===== src/rtl/dsp_ctrl_pkg.sv =====
`default_nettype none
// ============================================================================
// dsp_ctrl_pkg : shared constants and helpers for the DSP issue controller
// rev 1.0
// ============================================================================
package dsp_ctrl_pkg;

  localparam logic [3:0] DEFAULT_STAGE_SEL = 4'b1111;

  localparam int STG_AB  = 0;
  localparam int STG_PRE = 1;
  localparam int STG_M   = 2;
  localparam int STG_P   = 3;

  function automatic int popcount(input logic [31:0] v);
    int n;
    n = 0;
    for (int i = 0; i < 32; i++) begin
      n += int'(v[i]);
    end
    return n;
  endfunction

  // Width able to hold the values 0..depth inclusive.
  function automatic int cnt_width(input int depth);
    return $clog2(depth + 1);
  endfunction

endpackage
`default_nettype wire


===== src/rtl/dsp_result_fifo.sv =====
`default_nettype none
// ============================================================================
// dsp_result_fifo : circular result buffer decoupling the slice from downstream
// rev 1.0
// ============================================================================
module dsp_result_fifo
  import dsp_ctrl_pkg::*;
#(
  parameter int P_WIDTH    = 48,
  parameter int FIFO_DEPTH = 4
) (
  input  logic               clk,
  input  logic               rst,
  input  logic               flush_i,
  input  logic               wr_en_i,
  input  logic [P_WIDTH-1:0] wr_data_i,
  input  logic               rd_en_i,
  output logic [P_WIDTH-1:0] rd_data_o,
  output logic               valid_o
);

  localparam int AW = $clog2(FIFO_DEPTH);
  localparam int CW = cnt_width(FIFO_DEPTH);
  localparam logic [AW-1:0] LAST_PTR = AW'(FIFO_DEPTH - 1);
  localparam logic [CW-1:0] DEPTH_C  = CW'(FIFO_DEPTH);

  logic [P_WIDTH-1:0] mem_q [FIFO_DEPTH];
  logic [AW-1:0]      wr_ptr_q, wr_ptr_d;
  logic [AW-1:0]      rd_ptr_q, rd_ptr_d;
  logic [CW-1:0]      occ_q, occ_d;
  logic               full;

  assign valid_o   = (occ_q != '0);
  assign full      = (occ_q == DEPTH_C);
  assign rd_data_o = valid_o ? mem_q[rd_ptr_q] : '0;

  always_comb begin
    wr_ptr_d = wr_ptr_q;
    rd_ptr_d = rd_ptr_q;
    occ_d    = occ_q;
    // Pointers wrap explicitly so non-power-of-two depths also work.
    if (wr_en_i) begin
      wr_ptr_d = (wr_ptr_q == LAST_PTR) ? '0 : wr_ptr_q + AW'(1);
    end
    if (rd_en_i) begin
      rd_ptr_d = (rd_ptr_q == LAST_PTR) ? '0 : rd_ptr_q + AW'(1);
    end
    case ({wr_en_i, rd_en_i})
      2'b10:   occ_d = occ_q + CW'(1);
      2'b01:   occ_d = occ_q - CW'(1);
      default: occ_d = occ_q;
    endcase
  end

  always_ff @(posedge clk) begin
    if (!rst || flush_i) begin
      wr_ptr_q <= '0;
      rd_ptr_q <= '0;
      occ_q    <= '0;
    end else begin
      wr_ptr_q <= wr_ptr_d;
      rd_ptr_q <= rd_ptr_d;
      occ_q    <= occ_d;
    end
  end

  always_ff @(posedge clk) begin
    if (wr_en_i && rst && !flush_i) begin
      mem_q[wr_ptr_q] <= wr_data_i;
    end
  end

  a_no_overflow: assert property (@(posedge clk) disable iff (!rst || flush_i)
                                  !(wr_en_i && full));

endmodule
`default_nettype wire


===== src/rtl/dsp_pipe_issue_ctrl.sv =====
`default_nettype none
// ============================================================================
// dsp_pipe_issue_ctrl : credit-based issue, stage CE tracking, result capture
// rev 1.0
// ============================================================================
module dsp_pipe_issue_ctrl
  import dsp_ctrl_pkg::*;
#(
  parameter int                    NUM_STAGES = 4,
  parameter logic [NUM_STAGES-1:0] STAGE_SEL  = NUM_STAGES'(DEFAULT_STAGE_SEL),
  parameter int                    P_WIDTH    = 48,
  parameter int                    FIFO_DEPTH = 4
) (
  input  logic                  clk,
  input  logic                  rst,
  input  logic                  flush_i,
  input  logic                  in_valid_i,
  output logic                  in_ready_o,
  output logic [NUM_STAGES-1:0] stage_ce_o,
  output logic [NUM_STAGES-1:0] stage_sel_o,
  input  logic [P_WIDTH-1:0]    p_in_i,
  output logic                  out_valid_o,
  input  logic                  out_ready_i,
  output logic [P_WIDTH-1:0]    out_data_o,
  output logic                  busy_o
);

  localparam int LAT   = popcount(32'(STAGE_SEL));
  localparam int VLD_W = (LAT > 0) ? LAT : 1;
  localparam int CW    = cnt_width(FIFO_DEPTH);
  localparam logic [CW-1:0] CNT_MAX = CW'(FIFO_DEPTH);

  logic                  run;
  logic                  in_fire;
  logic                  out_fire;
  logic                  cap;
  logic [CW-1:0]         cnt_q, cnt_d;
  logic [VLD_W-1:0]      vld_q, vld_d;
  logic [NUM_STAGES-1:0] ce_raw;

  assign run         = rst & ~flush_i;
  // Credits cover both in-flight and buffered results, so capture never overflows.
  assign in_ready_o  = run & (cnt_q < CNT_MAX);
  assign in_fire     = in_valid_i & in_ready_o;
  assign out_fire    = out_valid_o & out_ready_i;
  assign busy_o      = (cnt_q != '0);
  assign stage_sel_o = STAGE_SEL;
  assign stage_ce_o  = ce_raw & {NUM_STAGES{run}};

  always_comb begin
    vld_d = (vld_q << 1) | VLD_W'(in_fire);
    case ({in_fire, out_fire})
      2'b10:   cnt_d = cnt_q + CW'(1);
      2'b01:   cnt_d = cnt_q - CW'(1);
      default: cnt_d = cnt_q;
    endcase
  end

  always_ff @(posedge clk) begin
    if (!rst || flush_i) begin
      cnt_q <= '0;
      vld_q <= '0;
    end else begin
      cnt_q <= cnt_d;
      vld_q <= vld_d;
    end
  end

  // Each registered stage is enabled by the valid bit of the registered stage below it.
  for (genvar g = 0; g < NUM_STAGES; g++) begin : g_ce
    localparam int RANK = popcount(32'(STAGE_SEL) & ((32'd1 << g) - 32'd1));
    if (!STAGE_SEL[g]) begin : g_bypass
      assign ce_raw[g] = 1'b0;
    end else if (RANK == 0) begin : g_first
      assign ce_raw[g] = in_fire;
    end else begin : g_follow
      assign ce_raw[g] = vld_q[RANK-1];
    end
  end

  if (LAT == 0) begin : g_cap_comb
    assign cap = in_fire;
  end else begin : g_cap_reg
    assign cap = vld_q[LAT-1];
  end

  dsp_result_fifo #(
    .P_WIDTH    (P_WIDTH),
    .FIFO_DEPTH (FIFO_DEPTH)
  ) u_fifo (
    .clk       (clk),
    .rst       (rst),
    .flush_i   (flush_i),
    .wr_en_i   (cap),
    .wr_data_i (p_in_i),
    .rd_en_i   (out_fire),
    .rd_data_o (out_data_o),
    .valid_o   (out_valid_o)
  );

endmodule
`default_nettype wire


===== config.mk =====
export PLATFORM = asap7
export DESIGN_NAME = dsp_pipe_issue_ctrl
export DESIGN_NICKNAME = d
export VERILOG_FILES = /design/src/rtl/dsp_ctrl_pkg.sv /design/src/rtl/dsp_result_fifo.sv /design/src/rtl/dsp_pipe_issue_ctrl.sv
export SDC_FILE = /design/constraint.sdc
export NUM_CORES = 1
export LEC_CHECK = 0
export BUFFER_PORTS_ARGS = -buffer_cell BUFx2_ASAP7_75t_R
export CAP_MARGIN = 20
export CORE_MARGIN = 2.5
export CORE_UTILIZATION = 45
export CORNER = WC
export CTS_CLUSTER_SIZE = 24
export DETAILED_ROUTE_END_ITERATION = 10
export PLACE_DENSITY = 0.65
export SLEW_MARGIN = 20
export SYNTH_ARGS = -nofsm -noshare
export SYNTH_HDL_FRONTEND = slang
export SYNTH_HIERARCHICAL = 1
export SYNTH_MINIMUM_KEEP_SIZE = 0
export SYNTH_SLANG_ARGS = --single-unit

===== constraint.sdc =====
# times in ps, capacitances in fF
create_clock -name clk -period 1098 [get_ports clk]
set_clock_uncertainty 10 [all_clocks]
set_input_delay 0 -clock clk [delete_from_list [all_inputs] [get_ports clk]]
set_output_delay 0 -clock clk [all_outputs]
set_load 10 [all_outputs]

-- Yosys cells after proc, flatten, opt, wreduce, memory -nomap -nowiden
Memories as Yosys holds them, arrays and structs flattened. A register that Yosys moved wholly into a read port is not among the register bits.
Cells that the tools add are included.
- memory bits (writable): 192
- register bits after elaboration: 14
- bits of input ports: 53
- word-level logic and storage cells: 44
- output and inout port bits: 59
- ROM bits: 0
- bits in latches: 0
- memories: 1
- bitwise gates (word level): 7
- multiply operators: 0
- shift-type cells: 0
- order comparisons: 1
- div/mod/pow operators: 0
- equal/unequal tests: 6
- add/subtract/negate cells: 6
- muxes and demuxes: 9
- reduce and logical (&&, ||, !) cells: 9
- memories (memory ; words ; bits a word ; read ports ; clocked after memory_dff ; write ports ; RTL line ; RTL):
    u_fifo.mem_q ; 4 ; 48 ; 1 ; 1 ; 1 ; dsp_result_fifo.sv:27 ; logic [P_WIDTH-1:0] mem_q [FIFO_DEPTH];
- operator list (operator ; count):
    $mux 48 ; 1
    $pmux 3 s2 ; 2
    $eq 2x2->1 const B ; 4
    $mux 2 ; 4
    $add 3x1->3 const B ; 2
    $reduce_bool 3->1 ; 2
    $sub 3x1->3 const B ; 2
    $add 2x1->2 const B ; 2
    $and 1x1->1 ; 4
    $and 4x4->4 ; 1
    $eq 2x1->1 const B ; 2
    $or 4x1->4 ; 1
    $reduce_bool 2->1 ; 2
    $lt 3x3->1 const B ; 1
    $logic_and 1x1->1 ; 2
    $logic_not 1->1 ; 2
    $mux 1 ; 2
    $logic_or 1x1->1 ; 1
    $not 1->1 ; 1

-- Logic depth before layout (Yosys ltp)
Gate-level depths: netlist (run 1).
- depth after elaboration: 6
- gate-level depth with buffers: 9
- mapped depth without buffers: 7

-- Cells and area by module
The synthesis (run 1) kept the hierarchy.
- modules (own cells, without submodules) (module ; cells each ; area each (µm²) ; sequential area each (µm²) ; instances):
    dsp_result_fifo ; 1038 ; 138.364 ; 58.612 ; 1
    dsp_pipe_issue_ctrl ; 45 ; 5.686 ; 2.041 ; 1

-- Worst setup path after synthesis (run 1)
No wires, ideal clock.
- path type: register -> register
- from: register u_fifo.occ_q[0]
- to: register u_fifo.occ_q[2]
- cell stages (with the launch flop): 10
- path slack: 564.8 ps
- data arrival time: 494.9 ps
- period minus slack after synthesis: 533.2 ps
- data required time: 1059.8 ps
- library setup time: 28.2 ps
- cell sequence: DFFHQNx1 -> INVx1 -> OR3x1 -> BUFx2 -> BUFx3 -> AND2x6 -> INVx1 -> AND4x1 -> OA21x2 -> OA21x2
- word-level cells in the longest chain between the ends: 4
- elaborated cells on any way between the ends: 8
- classes of those cells: add/sub: 2; eq/ne: 2; mux: 1; bitwise: 1; reduce/logical: 2
- ends and longest elaborated chain (item ; RTL line ; RTL):
    start, declared ; dsp_result_fifo.sv:30 ; logic [CW-1:0] occ_q, occ_d;
    start signal, assigned ; dsp_result_fifo.sv:59 ; occ_q <= '0;
    start signal, assigned ; dsp_result_fifo.sv:63 ; occ_q <= occ_d;
    $reduce_bool 3->1 * ; dsp_result_fifo.sv:33 ; assign valid_o = (occ_q != '0);
    via out_valid_o ; dsp_pipe_issue_ctrl.sv:22 ; output logic out_valid_o,
    $and 1x1->1 * ; dsp_pipe_issue_ctrl.sv:45 ; assign out_fire = out_valid_o & out_ready_i;
    via out_fire ; dsp_pipe_issue_ctrl.sv:35 ; logic out_fire;
    $eq 2x1->1 or $eq 2x2->1 (tied branches) ; dsp_result_fifo.sv:48 ; case ({wr_en_i, rd_en_i})
    $pmux 3 s2 or $reduce_bool 2->1 (tied branches) ; - ;
The timed path passes the listed nets; every way through them passes the cells marked *.
A chain may end at the register's enable or synchronous reset.

==> flow_summary.ini, run 1 <==
[final_layout]
diodes = 0
fill_cells = 1633
syn_to_final_growth_pct = 22.2
drive_gt1_share_pct = 53.8
fin_cells = 1614
nets = 1518

[timing]
finalSetupTns_ps = 0
hold_violations = 0
rsz0062_at_grt = no
worst_slew_pin_slew_ps = 250
slew_viol_final = 0
clock.fmax_ghz = 1.42
maxSlewHeadroom_pct = 21.7
finalSetupViolCount = 0
finalCritPeriodShare_pct = 64.0
fin_crit_ps = 702

[floorplanning]
die_h_um = 22.9
die_x_um = 22.9
rows = 65
fp.coreArea_um2 = 313
initial_core_util_pct = 46.1
die_area_um2 = 524
boundaryPins = 112

[clock_network]
cts.root.buffer_cell = BUFx4
cts_tree = built
cts.sinks = 208
cts.reportedPaths.clkPinSlew_ps = 22
cts_setup_buffers = 0
cts.repair.resized = 0
cts_made_buffers = 27
clockBufferDepth = 3
cts_max_level = 1
clk_latency_ps = 142

[setup_path]
cp_top_family = buffers and inverters
path_class = flop to output port
worstPathRequired_ps = 1088
slowest_delay_ps = 149
crit_path_end_kind = output port
crit_top_cell = BUFx2
path_buf_inv = 3
worstReg2RegStart = vld_q[3]$_SDFF_PP0_
slowest_stage = DFFHQNx2
path_max_fanout = 26
critPathArrivalTime_ps = 692
cp_cell_sequence = INVx2 -> BUFx2 -> OA211x2 -> OA21x2 -> BUFx2
cp-start-kind = flop

[logic_synthesis]
synth.yosys.seq_area_share_pct = 42.1
synth_ff_type = DFFHQNx1
synth.distinct_cells = 28
synth.area.top_cells = DFFHQNx1 42%, NOR2x1 12%, AO21x2 10%
netlist_instances = 1083
synth.top_cells.by_count = 208 x DFFHQNx1, 201 x NOR2x1, 148 x AO21x2, 107 x INVx1
synth_most_common_cell = DFFHQNx1
yosysWarnings = 33
synth_top_area_share_pct = 42.1
netlist_area_um2 = 144
ys_ff_latch = 208
synth_area_per_cell_um2 = 0.133
synth_top_area_cell = DFFHQNx1
async_reset_ff_share_pct = 0

[hold_path]
min_from = rst
hold_path_class = input port to flop

[route]
drcViolationCount = 0
final_antenna_net_count = 0
m4_length_um = 242
dr.pass1.iters = 4
wl_m3_um = 1370
viasPerCell = 6.28
wirelength_um = 2910
wl_m2_um = 1190
wl_per_cell_um = 1.80
dr.max_layer_used = M5
vias = 10100
drt_first_iter_violations = 181

[run_status]
status = completed

[global_route]
grt_pass1_wl_um = 4520
grt_max_degree = 97
overflow = 0
grt_pass1_vias = 9275
grt_usage_pct = 6.39

[place]
dp_hpwl_um = 1690
gp_congestion = 0.520
dpl.cell_count = 1253
io_buffers = 107

[power_and_ir_drop]
powerDensity_nw_per_um2 = 2030
p_leak_nw = 2420
irDropWorstVdd_uv = 640

[job]
cap_violations = 0
[flip-flops by register name, indices dropped and copies added, names as in the netlist, named ones only]
register	flops
u_fifo/wr_ptr_q	2
vld_q	4
cnt_q	3
u_fifo/mem_q	192
u_fifo/occ_q	3
u_fifo/rd_ptr_q	2
[per-stage QoR]
step	setup slack, ps	hold slack, ps	utilization [%]	area, um^2	total power [mW]
CTS	385	-113	54.9	172	0.358
global route	357	6.24	56.3	176	0.368
floorplan	565	2.72	-	144	0.200
finish	396	11.9	56.3	176	0.358
global placement	533	35.9	46.6	146	0.205
detailed placement	524	36.1	46.7	146	0.205
[layer usage]
| layer | up-vias | track usage, % |
|---|---|---|
| M4 | 99 | 2.10 |
| M3 | 388 | 13.1 |
| M2 | 5335 | 14.1 |
| M5 | 0 | 1.59 |
| M7 | - | 0 |
| M6 | 0 | 0 |
| M1 | 4311 | - |
[power by group]
| group | leakage [nW] | switching, mW | internal (mW) |
|---|---|---|---|
| Clock | 115 | 0.0621 | 0.0828 |
| Combinational | 1620 | 0.0107 | 0.0183 |
| Sequential | 684 | 0.00189 | 0.180 |
| Total | 2420 | 0.0747 | 0.281 |
[area by class of cell]
class	instances	area, um^2	share of cell area [%]
flip-flops and latches	208	60.7	34.5
clock inverters	1	0.0729	0.0414
multi-input cells	682	67.3	38.2
inverters	109	4.81	2.73
repair buffers	433	32.7	18.6
clock buffers	47	6.49	3.69
well taps	130	3.79	2.15
tie cells	4	0.175	0.0994
[worst register-to-register path, stage delays in order (launching register included)]
cell      delay [ps]
DFFHQNx1          75
INVx1             66
AND5x2           159
BUFx5            156
NOR2x1            60
AO21x2            44
BUFx2             30
[what timing repair did]
item                                    in CTS  in global routing
endpoints found under the setup margin       0                  0
hold buffers                               261                 50
hold endpoints to repair                   208                 43
[final timing paths]
kind,endpoint,slack (ps),cells past startpoint
worst min register to register,vld_q[3]$_SDFF_PP0_,72,1
worst min-delay path,flop,12,6
worst max-delay path,out_data_o[21],396,5
worst max register to register,u_fifo/mem_q[2][43]$_DFFE_PP_,489,6
[cell families after synthesis]
kind of cell | share of synthesized area [%]
AO/OA/AOI/OAI | 25.3
AND/OR/NAND/NOR | 20.8
flip-flops | 42.1
buffers and inverters | 11.2
XOR/XNOR | 0.567
other | 0.0304
[layout by cell type (no fill, tap or decap), types with 3 or more instances in the layout]
cell / Yosys / layout
BUFx2: 31 / 429
DFFHQNx1: 208 / 206
NOR2x1: 201 / 201
AO21x2: 148 / 148
INVx1: 107 / 106
NAND2x1: 96 / 96
OA211x2: 96 / 96
OA21x2: 54 / 54
AO21x1: 46 / 46
BUFx8: 0 / 24
BUFx4f: 4 / 12
AND3x1: 10 / 10
OR3x1: 5 / 5
XNOR2x2: 4 / 4
TIEHIx1: 1 / 4
BUFx3: 11 / 4
AND5x2: 4 / 4
AOI21x1: 3 / 3
NOR3x1: 3 / 3
AND2x2: 3 / 3
BUFx4: 0 / 3
INVx2: 2 / 3
No activity file was read; power rests on OpenSTA's default activity.
==> inputs of run 2 (changes only) <==
==> constraint.sdc (replaced) <==
# times in ps, capacitances in fF
create_clock -name clk -period 700 [get_ports clk]
set_clock_uncertainty 10 [all_clocks]
set_input_delay 0 -clock clk [delete_from_list [all_inputs] [get_ports clk]]
set_output_delay 0 -clock clk [all_outputs]
set_load 10 [all_outputs]
==> run 2 against run 1 <==
Clock-buffer cell count grew 1. Worst setup slack got worse by 340 ps. Critical path depth unchanged. Power increased by 56%. Cell area shrank 0.17%. Die area unchanged. First-iteration DRC count fell by 2.2%. Core utilization is 0.098 points lower. Critical endpoint is now out_data_o[23].
==> flow_summary.ini, run 2 (synthesized netlist as in run 1, its figures left out) <==
[clock_network]
cts.sinks = 208
clockBufferDepth = 3
clk_latency_ps = 141
cts.repair.resized = 0
cts.reportedPaths.clkPinSlew_ps = 22
cts_max_level = 1
cts_made_buffers = 27
cts.root.buffer_cell = BUFx4
cts_tree = built

[final_layout]
final_common_cell = BUFx2
largest_reg_flops = 192
nets = 1521
layout_common_cells = 433 x BUFx2, 206 x DFFHQNx1, 201 x NOR2x1
syn_to_final_growth_pct = 22.0
regMostFlops = u_fifo/mem_q
largestRegisters = u_fifo/mem_q (192), vld_q (4)
drive_gt1_share_pct = 53.9
final_core_util_pct = 56.2
diodes = 0

[setup_path]
critPathArrivalTime_ps = 634
cp_cell_sequence = BUFx5 -> NAND2x1 -> OA211x2 -> OA21x2 -> BUFx2
path_buf_inv = 2
rr_worst_depth = 6
worstPathRequired_ps = 690
path_max_fanout = 47
slowest_delay_ps = 194
slowest_stage = DFFHQNx3
cp-start-kind = flop
r2r_end = u_fifo/mem_q[0][23]$_DFFE_PP_
crit_path_end_kind = output port
cp_top_family = flip-flops
r2r_setup_slack_ps = 185
worstReg2RegStart = vld_q[3]$_SDFF_PP0_
path_class = flop to output port

[global_route]
grt_pass1_wl_um = 4570
overflow = 0
grt_max_degree = 55
grt_usage_pct = 6.38
grt_pass1_vias = 9439

[power_and_ir_drop]
p_leak_nw = 2390
irDropWorstVdd_uv = 1220
powerDensity_nw_per_um2 = 3180

[place]
gp_congestion = 0.510
dp_hpwl_um = 1730
io_buffers = 107

[timing]
hold_violations = 0
finalSetupViolCount = 0
clock.fmax_ghz = 1.55
fin_crit_ps = 644
slew_viol_final = 0
finalCritPeriodShare_pct = 92.0
maxSlewHeadroom_pct = 28.8
rsz0062_at_grt = no
fin_hold_ws_ps = 12.1
worst_slew_pin_slew_ps = 228
finalSetupTns_ps = 0

[run_status]
status = completed

[floorplanning]
die_x_um = 22.9
die_area_um2 = 524
initial_core_util_pct = 46.1
rows = 65
boundaryPins = 112
fp.coreArea_um2 = 313
die_h_um = 22.9

[hold_path]
min_from = rst
hold_path_class = input port to flop
hold_depth = 6

[route]
drt_first_iter_violations = 177
vias = 9931
wl_per_cell_um = 1.77
wirelength_um = 2860
viasPerCell = 6.14
dr.pass1.iters = 4
final_antenna_net_count = 0
drcViolationCount = 0

[job]
cap_violations = 0
==> run 2: power by group <==
| group | internal, mW | total, mW | switching, mW |
|---|---|---|---|
| clock | 0.131 | 0.227 | 0.0963 |
| combinational | 0.0284 | 0.0467 | 0.0166 |
| sequential | 0.282 | 0.285 | 0.00301 |
| total | 0.441 | 0.560 | 0.116 |
==> run 2: routing by layer <==
| metal | wire [um] | part of all wire, % | vias up | track usage (%) |
|---|---|---|---|---|
| M7 | 0 | 0 | - | 0 |
| M6 | 0 | 0 | 0 | 0 |
| M5 | 87 | 3.0 | 0 | 1.34 |
| M4 | 211 | 7.4 | 94 | 2.25 |
| M3 | 1370 | 48 | 316 | 13.1 |
| M2 | 1190 | 42 | 5205 | 14.2 |
| M1 | - | - | 4316 | - |
==> run 2: worst max-delay path by stage <==
| stage | endpoint | slack [ps] | cells after the start |
|---|---|---|---|
| after floorplan | u_fifo/occ_q[2]$_SDFFE_PP0P_ | 167 | 9 |
| after global placement | out_data_o[26] | 210 | 5 |
| after detailed placement | out_data_o[26] | 208 | 5 |
| after CTS | out_data_o[26] | 53 | 5 |
| after global routing | out_data_o[23] | 28 | 5 |
| final | out_data_o[23] | 56 | 5 |
==> run 2: worst register-to-register path, stage by stage (launching register included) <==
cell and delay [ps]:
DFFHQNx1 74, INVx1 64, AND5x2 135, BUFx5 115, NOR2x1 40, AO21x1 36, BUFx2 29
==> run 2: cell type report <==
type | instances | area (um^2)
multi-input cells | 682 | 67.3
clock buffers | 48 | 6.56
flip-flops and latches | 208 | 60.7
tie cells | 4 | 0.175
fillers | 1640 | 137
well taps | 130 | 3.79
repair buffers | 436 | 32.4
inverters | 109 | 4.81
==> run 2: repair_timing <==
action | in CTS | in global routing
setup buffers | 0 | 0
hold buffers | 262 | 49
hold endpoints to repair | 208 | 42
setup endpoints to repair | 0 | 0
==> run 2: per-stage QoR <==
| stage | worst slack, ps | total power [mW] | area [um^2] | std cells |
|---|---|---|---|---|
| 2_1_floorplan | 167 | 0.313 | 144 | 1086 |
| 3_3_place_gp | 210 | 0.320 | 146 | 1258 |
| 3_5_place_dp | 208 | 0.320 | 146 | 1258 |
| 4_1_cts | 53.3 | 0.560 | 172 | 1568 |
| 5_1_grt | 28.2 | 0.576 | 176 | 1617 |
| 6_report | 56.3 | 0.560 | 176 | 1617 |
==> inputs of run 3 (changes only) <==
--- a/config.mk
+++ b/config.mk
@@ -13,6 +13,7 @@
 export CTS_CLUSTER_SIZE = 24
 export DETAILED_ROUTE_END_ITERATION = 10
 export PLACE_DENSITY = 0.65
+export RECOVER_POWER = 100
 export SLEW_MARGIN = 20
 export SYNTH_ARGS = -nofsm -noshare
 export SYNTH_HDL_FRONTEND = slang
==> run 3 against run 2 <==
The run now ends with slew limit unresolved. Cell count did not move. Sequential power about the same. Register-to-register slack got worse by 130 ps. Sequential share of layout area up 0.18 points. Combinational power about the same. Core utilization fell by 0.30 points. Worst hold slack got worse by 4.3 ps. Global-route usage unchanged. Power barely moved. Critical path type unchanged.
==> flow_summary.ini, run 3 (synthesized netlist as in run 1, its figures left out) <==
[timing]
maxSlewHeadroom_pct = -24.5
finalCritPeriodShare_pct = 93.7
rsz0062_at_grt = no
clock.fmax_ghz = 1.52
slew_viol_final = 131
worst_slew_pin_slew_ps = 398
fin_crit_ps = 656
finalSetupViolCount = 0
finalSetupTns_ps = 0
hold_violations = 0

[route]
wl_per_cell_um = 1.78
dr.pass1.iters = 4
drcViolationCount = 0
drt_first_iter_violations = 209
final_antenna_net_count = 0
wirelength_um = 2870
vias = 9979
viasPerCell = 6.17

[setup_path]
path_class = flop to output port
critPathArrivalTime_ps = 646
cp-start-kind = flop
worstReg2RegStart = vld_q[3]$_SDFF_PP0_
worstPathRequired_ps = 690
path_max_fanout = 47
crit_path_end_kind = output port

[final_layout]
stdcell_area_um2 = 175
multi_input_comb_area_um2 = 66.6
fill_cells = 1651
nets = 1521
drive_gt1_share_pct = 53.7
syn_to_final_growth_pct = 21.3
largest_reg_flops = 192
regArea_um2 = 60.7
final_common_cell = BUFx2
layout_common_cells = 439 x BUFx2, 206 x DFFHQNx1, 201 x NOR2x1
regMostFlops = u_fifo/mem_q
largestRegisters = u_fifo/mem_q (192), vld_q (4)
diodes = 0

[job]
cap_violations = 0

[global_route]
grt_max_degree = 55
overflow = 0
grt_pass1_vias = 9439
grt_usage_pct = 6.38
grt_pass1_wl_um = 4570

[floorplanning]
die_area_um2 = 524
fp.coreArea_um2 = 313
boundaryPins = 112
rows = 65
die_h_um = 22.9
die_x_um = 22.9
initial_core_util_pct = 46.1

[power_and_ir_drop]
irDropWorstVdd_uv = 1220
p_clk_share_pct = 40.7
p_switching_mw = 0.116
swShare_pct = 20.7
intPower_mw = 0.441
powerDensity_nw_per_um2 = 3200
seqPwrFrac_pct = 51.0
p_leak_nw = 2370
combPwrFrac_pct = 8.3

[place]
dp_hpwl_um = 1730
dpl_cell_area_um2 = 146
io_buffers = 107
gp_congestion = 0.510

[clock_network]
cts.repair.resized = 0
cts_max_level = 1
clockBufferDepth = 3
cts.root.buffer_cell = BUFx4
cts.reportedPaths.clkPinSlew_ps = 22
cts.sinks = 208
clk_latency_ps = 141
cts_tree = built
cts_made_buffers = 27

[hold_path]
min_from = rst
hold_path_class = input port to flop

[run_status]
violations = slew limit
status = complete, but fails checks
run 3: worst max-delay path: stages, from the launching register on:
cell and delay [ps]:
DFFHQNx3 194, BUFx3 114, NAND2x1 24, OA211x2 58, OA21x2 39, BUFx2 56
run 3: repair_timing:
| action | in CTS | in global routing |
|---|---|---|
| setup buffers | 0 | 0 |
| hold buffers | 262 | 49 |
| hold endpoints to repair | 208 | 42 |
| endpoints found under the setup margin | 0 | 0 |
run 3: power by group through the flow:
| stage | logic (mW) | registers [mW] | clock network (mW) |
|---|---|---|---|
| after floorplan | 0.0183 | 0.294 | 0 |
| after CTS | 0.0434 | 0.285 | 0.231 |
| after global routing | 0.0490 | 0.285 | 0.241 |
| final | 0.0466 | 0.285 | 0.228 |
| after global placement | 0.0258 | 0.294 | 0 |
| after detailed placement | 0.0259 | 0.294 | 0 |
run 3: worst paths after layout:
path	endpoint	slack, ps	cells past startpoint
max	out_data_o[23]	44	5
max reg2reg	u_fifo/mem_q[2][33]$_DFFE_PP_	51	6
min	flop	8	6
min reg2reg	vld_q[3]$_SDFF_PP0_	71	1
run 3: area by class of cell:
class / instances / area share (%)
Multi-Input combinational cell: 682 / 38.1
Sequential cell: 208 / 34.7
Timing Repair Buffer: 436 / 18.4
Clock buffer: 48 / 3.75
Inverter: 109 / 2.75
Tap cell: 130 / 2.17
Tie cell: 4 / 0.100
run 3: layer usage:
metal	track usage (%)	up-vias	wire, um
M1	-	4316	-
M5	1.34	0	87
M3	13.1	342	1380
M2	14.2	5227	1180
M4	2.25	94	221
M6	0	0	0
M7	0	-	0
run 3: stage by stage:
stage                     power, mW  utilization (%)  cells  setup slack, ps  hold slack [ps]
after floorplan               0.313                -   1086              167             2.72
after global routing          0.576             55.9   1617             14.5            0.767
after global placement        0.320             46.8   1258              210             35.6
after CTS                     0.560             55.0   1568             53.3             -110
final                         0.560             55.9   1617             44.2             7.86
after detailed placement      0.320             46.8   1258              208             35.4
